**src/rtl/mix_round_sequencer.sv**
```systemverilog
`default_nettype none
// +--------------------------------------------------------------------------+
// | mix_round_sequencer                                                      |
// | Loads eight words from a seed, applies N mixing rounds, holds the result.|
// | Revision: 1.0                                                            |
// +--------------------------------------------------------------------------+
module mix_round_sequencer #(
  parameter int MAX_ROUNDS = 31
) (
  input  logic         clk,
  input  logic         rst,
  input  logic         in_valid,
  output logic         in_ready,
  input  logic [31:0]  in_seed,
  input  logic [4:0]   in_rounds,
  input  logic         abort,
  output logic         out_valid,
  input  logic         out_ready,
  output logic [255:0] out_data,
  output logic         busy,
  output logic [4:0]   rounds_left
);

  typedef enum logic [1:0] {
    IDLE = 2'd0,
    RUN  = 2'd1,
    DONE = 2'd2
  } state_t;

  localparam logic [4:0] c_max_rounds = 5'(MAX_ROUNDS);

  state_t       r_state;
  state_t       w_state_next;
  logic [255:0] r_words;
  logic [4:0]   r_rounds;
  logic         r_armed;
  logic         w_accept;
  logic [4:0]   w_load_rounds;

  function automatic logic [255:0] seed_words(input logic [31:0] seed);
    logic [255:0] w;
    w = '0;
    for (int i = 0; i < 8; i++) w[32*i +: 32] = seed + 32'(i);
    return w;
  endfunction

  // One round: add index, chained accumulate starting from o7, then xor-mix.
  function automatic logic [255:0] mix_round(input logic [255:0] s);
    logic [31:0]  a [8];
    logic [31:0]  b [8];
    logic [255:0] r;
    r = '0;
    for (int i = 0; i < 8; i++) a[i] = s[32*i +: 32] + 32'(i);
    b[0] = a[0] + a[7];
    for (int i = 1; i < 8; i++) b[i] = a[i] + b[i-1];
    for (int i = 0; i < 8; i++) r[32*i +: 32] = b[i] ^ (b[(i + 3) % 8] << 16);
    return r;
  endfunction

  // r_armed keeps in_ready low until the first edge after reset release.
  assign in_ready      = r_armed & (r_state == IDLE) & ~abort;
  assign out_valid     = (r_state == DONE);
  assign busy          = (r_state != IDLE);
  assign out_data      = r_words;
  assign rounds_left   = r_rounds;
  assign w_accept      = in_valid & in_ready;
  assign w_load_rounds = (in_rounds > c_max_rounds) ? c_max_rounds : in_rounds;

  always_ff @(posedge clk or posedge rst) begin
    if (rst) r_state <= IDLE;
    else     r_state <= w_state_next;
  end

  always_comb begin
    w_state_next = r_state;
    case (r_state)
      IDLE: if (w_accept) w_state_next = (w_load_rounds == 5'd0) ? DONE : RUN;
      RUN: begin
        if (abort)                   w_state_next = IDLE;
        else if (r_rounds == 5'd1)   w_state_next = DONE;
      end
      DONE: if (abort || out_ready) w_state_next = IDLE;
      default: w_state_next = IDLE;
    endcase
  end

  always_ff @(posedge clk or posedge rst) begin
    if (rst) begin
      r_words  <= '0;
      r_rounds <= '0;
      r_armed  <= 1'b0;
    end else begin
      r_armed <= 1'b1;
      if (w_accept) begin
        r_words  <= seed_words(in_seed);
        r_rounds <= w_load_rounds;
      end else if (r_state == RUN) begin
        if (abort) begin
          r_rounds <= '0;
        end else begin
          r_words  <= mix_round(r_words);
          r_rounds <= r_rounds - 5'd1;
        end
      end
    end
  end

endmodule
`default_nettype wire

```
**config.mk**
```make
export PLATFORM = asap7
export DESIGN_NAME = mix_round_sequencer
export DESIGN_NICKNAME = d
export VERILOG_FILES = /design/src/rtl/mix_round_sequencer.sv
export SDC_FILE = /design/constraint.sdc
export NUM_CORES = 2
export LEC_CHECK = 0
export ABC_CLOCK_PERIOD_IN_PS = 1805
export BUFFER_PORTS_ARGS = -buffer_cell BUFx4_ASAP7_75t_R
export CAP_MARGIN = 20
export CORE_UTILIZATION = 45
export CORNER = BC
export DETAILED_ROUTE_END_ITERATION = 10
export GPL_TIMING_DRIVEN = 0
export SYNTH_ARGS = -nofsm -noshare
export SYNTH_HDL_FRONTEND = slang
export SYNTH_SLANG_ARGS = --single-unit
```
**constraint.sdc**
```tcl
# times in ps, capacitances in fF
create_clock -name clk -period 1805 [get_ports clk]
set_clock_uncertainty 5 [all_clocks]
set_input_delay 90.25 -clock clk [delete_from_list [all_inputs] [get_ports clk]]
set_output_delay 90.25 -clock clk [all_outputs]
set_load 1 [all_outputs]
```
==> impl_summary.txt <==
----------------------------------------------------
[Synth]
  Share of synthesized registers carrying an async set or reset ... 1.00
  Synth area leaders ... XNOR2x2_ASAP7_75t_R, DFFASRHQNx1_ASAP7_75t_R, AO21x1_ASAP7_75t_R
  Most common cell in the netlist ... XNOR2x2_ASAP7_75t_R
  Top FF cell, synth ... DFFASRHQNx1_ASAP7_75t_R
  Register area share after synthesis ... 0.168
  Syn Std Cell Area ... 597 µm²
  Flop and latch count out of synthesis ... 264
  Fraction of synthesized cell area taken by the top area cell type ... 0.186
  Yosys cell types ... 49
  Synth Warn # ... 1
  Number of cells produced by synthesis ... 4706
  Mapped Avg Cell Area ... 0.127 µm²
  Library cell with the largest summed area after synthesis ... XNOR2x2_ASAP7_75t_R
  Top cells by count, synth ... XNOR2x2_ASAP7_75t_R, INVx1_ASAP7_75t_R, AO21x1_ASAP7_75t_R

[Floorplanning]
  Die span in y ... 38.4 µm
  Number of placement rows ... 134
  Count of pins on the block boundary ... 306
  Initial core utilization ... 0.454
  Die Width ... 38.4 µm
  Die area ... 1480 µm²
  Standard cell core area ... 1310 µm²

[Worst setup path]
  Setup Crit Path Kind ... register to register
  Crit path largest cell delay ... 116 ps
  Path depth of the worst reg2reg path ... 62
  Reg2reg start ... out_data[224]$_DFFE_PP0P_
  Crit-path most repeated cell ... FAx1_ASAP7_75t_R
  Max Fanout on Critical Path ... 10
  Setup crit start kind ... register
  WP data arrival ... 1837 ps
  Endpoint of the worst-slack reg-to-reg timing path ... out_data[255]$_DFFE_PP0P_
  Crit path required time ... 1856 ps
  Type of element capturing the critical path ... register
  Slowest stage cell on the critical path ... FAx1_ASAP7_75t_R
  Slack of the worst reg-to-reg path ... 19 ps

[Finish]
  Filler-free cell count of the finished design ... 5649
  Area growth syn-to-layout ... 10.3%
  Fraction of layout instances using a drive strength above 1 ... 0.470
  FILL cells ... 7219
  Cell area after layout ... 658 µm²
  Final Net Count ... 5379
  Number of antenna cells inserted ... 0

[Routing]
  DRC ... 0
  Antenna viol nets, final ... 0
  Detailed-route wire length ... 25100 µm
  Wire length on M2 ... 8030 µm
  Post-DR vias/cell ... 9.57
  Detailed Routing Iterations Pass 1 ... 6
  Drt wl/cell ... 4.44 µm
  Number of DRC violations after detailed-routing iteration 0 ... 1555
  M4 wirelength from detailed routing ... 4350 µm
  M3 wire length ... 11200 µm
  Vias ... 54000

[Placed design]
  Count of placed standard cells including taps ... 5601
  HPWL after detailed placement ... 20200 µm
  Routability cong. ... 0.721
  Instance area at placement ... 649 µm²
  Port bufs ... 290

[Clocking]
  Num CTS Buffers ... 18
  Clock tree from TritonCTS ... built
  # H-tree levels ... 1
  Root Driver ... BUFx8_ASAP7_75t_R
  Post-cts resize count ... 0
  CTS clk-pin slew, worst paths ... 19 ps
  Number of sinks handled by clock tree synthesis ... 264
  Count of hold buffers inserted by post-cts repair ... 0
  Longest Clk Path Bufs ... 3
  Latest clock arrival within the worst-skew pair ... 75 ps

[Global routing]
  M4 track demand over resource ... 0.0980
  Remaining Overflow, GRT ... 0
  Total global routing track utilization ... 0.194
  Top Usage Layer GRT ... M2
  Global routing usage on M3 ... 0.365
  Via count of the first global-routing pass ... 42600
  Pin count of the biggest net entering global routing ... 54
  M2 usage in global routing ... 0.421
  Global-route wire length before repair ... 32600 µm

[Timing]
  Crit path time final ... 1786 ps
  Worst Tran Pin Value ... 229 ps
  RSZ-0062 raised after global routing ... no
  Maximum operating frequency ... 0.560 GHz
  Worst slew slack as a fraction of its limit ... 0.286
  Ratio of final minimum period to clock period ... 0.989
  Endpoints failing hold ... 0
  Final setup violation count ... 0
  Number of max-slew violations in the final report ... 0

[Status]
  Run status ... complete, no violations

[Run]
  Max-cap violation count ... 0

[Min path]
  Hold Path Class ... input pin to asynchronous set/reset pin

----------------------------------------------------
[metal layers]
layer	share of wire	up-vias
M7	0.0019	-
M4	0.17	758
M2	0.32	30300
M5	0.057	40
M1	-	17400
M3	0.44	5458
M6	0.0032	11
[layout make-up]
cell class              count  area, µm²  share of cell area
plain buffers             245       18.4              0.0280
clock buffers              29       7.23              0.0110
clock inverters             2      0.160            0.000244
inverters                 401       17.6              0.0267
multi-input cells        3795        461               0.700
flip-flops and latches    264        100               0.152
well taps                 336       9.80              0.0149
tie cells                 265       11.6              0.0176
repair buffers            312       32.7              0.0497
[worst max path at each step]
stage,endpoint,cells after the start,startpoint
finish,out_data[255]$_DFFE_PP0P_,62,out_data[224]$_DFFE_PP0P_
CTS,out_data[255]$_DFFE_PP0P_,61,out_data[224]$_DFFE_PP0P_
global route,out_data[255]$_DFFE_PP0P_,69,out_data[224]$_DFFE_PP0P_
floorplan,out_data[255]$_DFFE_PP0P_,67,out_data[224]$_DFFE_PP0P_
detailed placement,out_data[255]$_DFFE_PP0P_,65,out_data[224]$_DFFE_PP0P_
global placement,out_data[255]$_DFFE_PP0P_,65,out_data[224]$_DFFE_PP0P_
[placed cells by master (no fill, tap or decap), types with 75 or more instances in the layout]
cell type,netlist,routed
AND2x2_ASAP7_75t_R,231,231
OR2x2_ASAP7_75t_R,129,129
AO221x1_ASAP7_75t_R,77,77
AOI21x1_ASAP7_75t_R,115,115
AO21x1_ASAP7_75t_R,344,344
NOR2x1_ASAP7_75t_R,134,134
DFFASRHQNx1_ASAP7_75t_R,264,264
XOR2x2_ASAP7_75t_R,179,179
XNOR2x2_ASAP7_75t_R,691,691
AND3x1_ASAP7_75t_R,203,203
OA21x2_ASAP7_75t_R,208,208
BUFx4_ASAP7_75t_R,0,290
AND4x1_ASAP7_75t_R,89,89
BUFx2_ASAP7_75t_R,228,232
OA211x2_ASAP7_75t_R,154,154
INVx1_ASAP7_75t_R,400,399
AO32x1_ASAP7_75t_R,91,91
OR3x1_ASAP7_75t_R,130,130
NAND2x1_ASAP7_75t_R,306,306
MAJx2_ASAP7_75t_R,154,154
TIEHIx1_ASAP7_75t_R,1,265
OR4x1_ASAP7_75t_R,75,75
[repair_timing]
item / CTS / global route
setup buffers: 9 / 8
setup endpoints to repair: 14 / 4
pin swaps: 5 / 3
[metrics by stage]
step / setup slack (ps) / utilization / hold slack [ps] / setup TNS (ps)
2_1_floorplan: 228 / - / 32.3 / 0
3_3_place_gp: -176 / 0.493 / 33.7 / -1240
3_5_place_dp: -169 / 0.494 / 33.9 / -1159
4_1_cts: 13.2 / 0.500 / 25.3 / 0
5_1_grt: 18.0 / 0.501 / 25.3 / 0
6_report: 19.0 / 0.501 / 24.7 / 0
[state kept, by name (all words and copies together) (netlist names)]
name and flops:
out_data 256, rounds_left 5, r_state 2, r_armed 1
[worst max-delay path, delay by kind of cell, from the launching register on]
family,cells,cell delay [ps]
and+or+nand+nor,2,53
adders and majority gates,20,762
buffers and inverters,10,180
DFF,1,41
xor gates and xnor gates,9,301
AOI/OAI and AO/OA,21,405
[logic make-up (layout without fill, tap and decap cells)]
kind of cell | after synthesis | count (layout) | synth area share
and+or+nand+nor | 1386 | 1386 | 0.215
buffers and inverters | 646 | 989 | 0.0603
AOI/OAI and AO/OA | 1338 | 1338 | 0.274
xor gates and xnor gates | 882 | 882 | 0.237
adders and majority gates | 189 | 189 | 0.0458
other | 1 | 265 | 0.0000733
DFF | 264 | 264 | 0.168
Power is left out: the tool's default activity adds up to more than one toggle a clock period on the data nets, which glitch-free logic cannot reach.
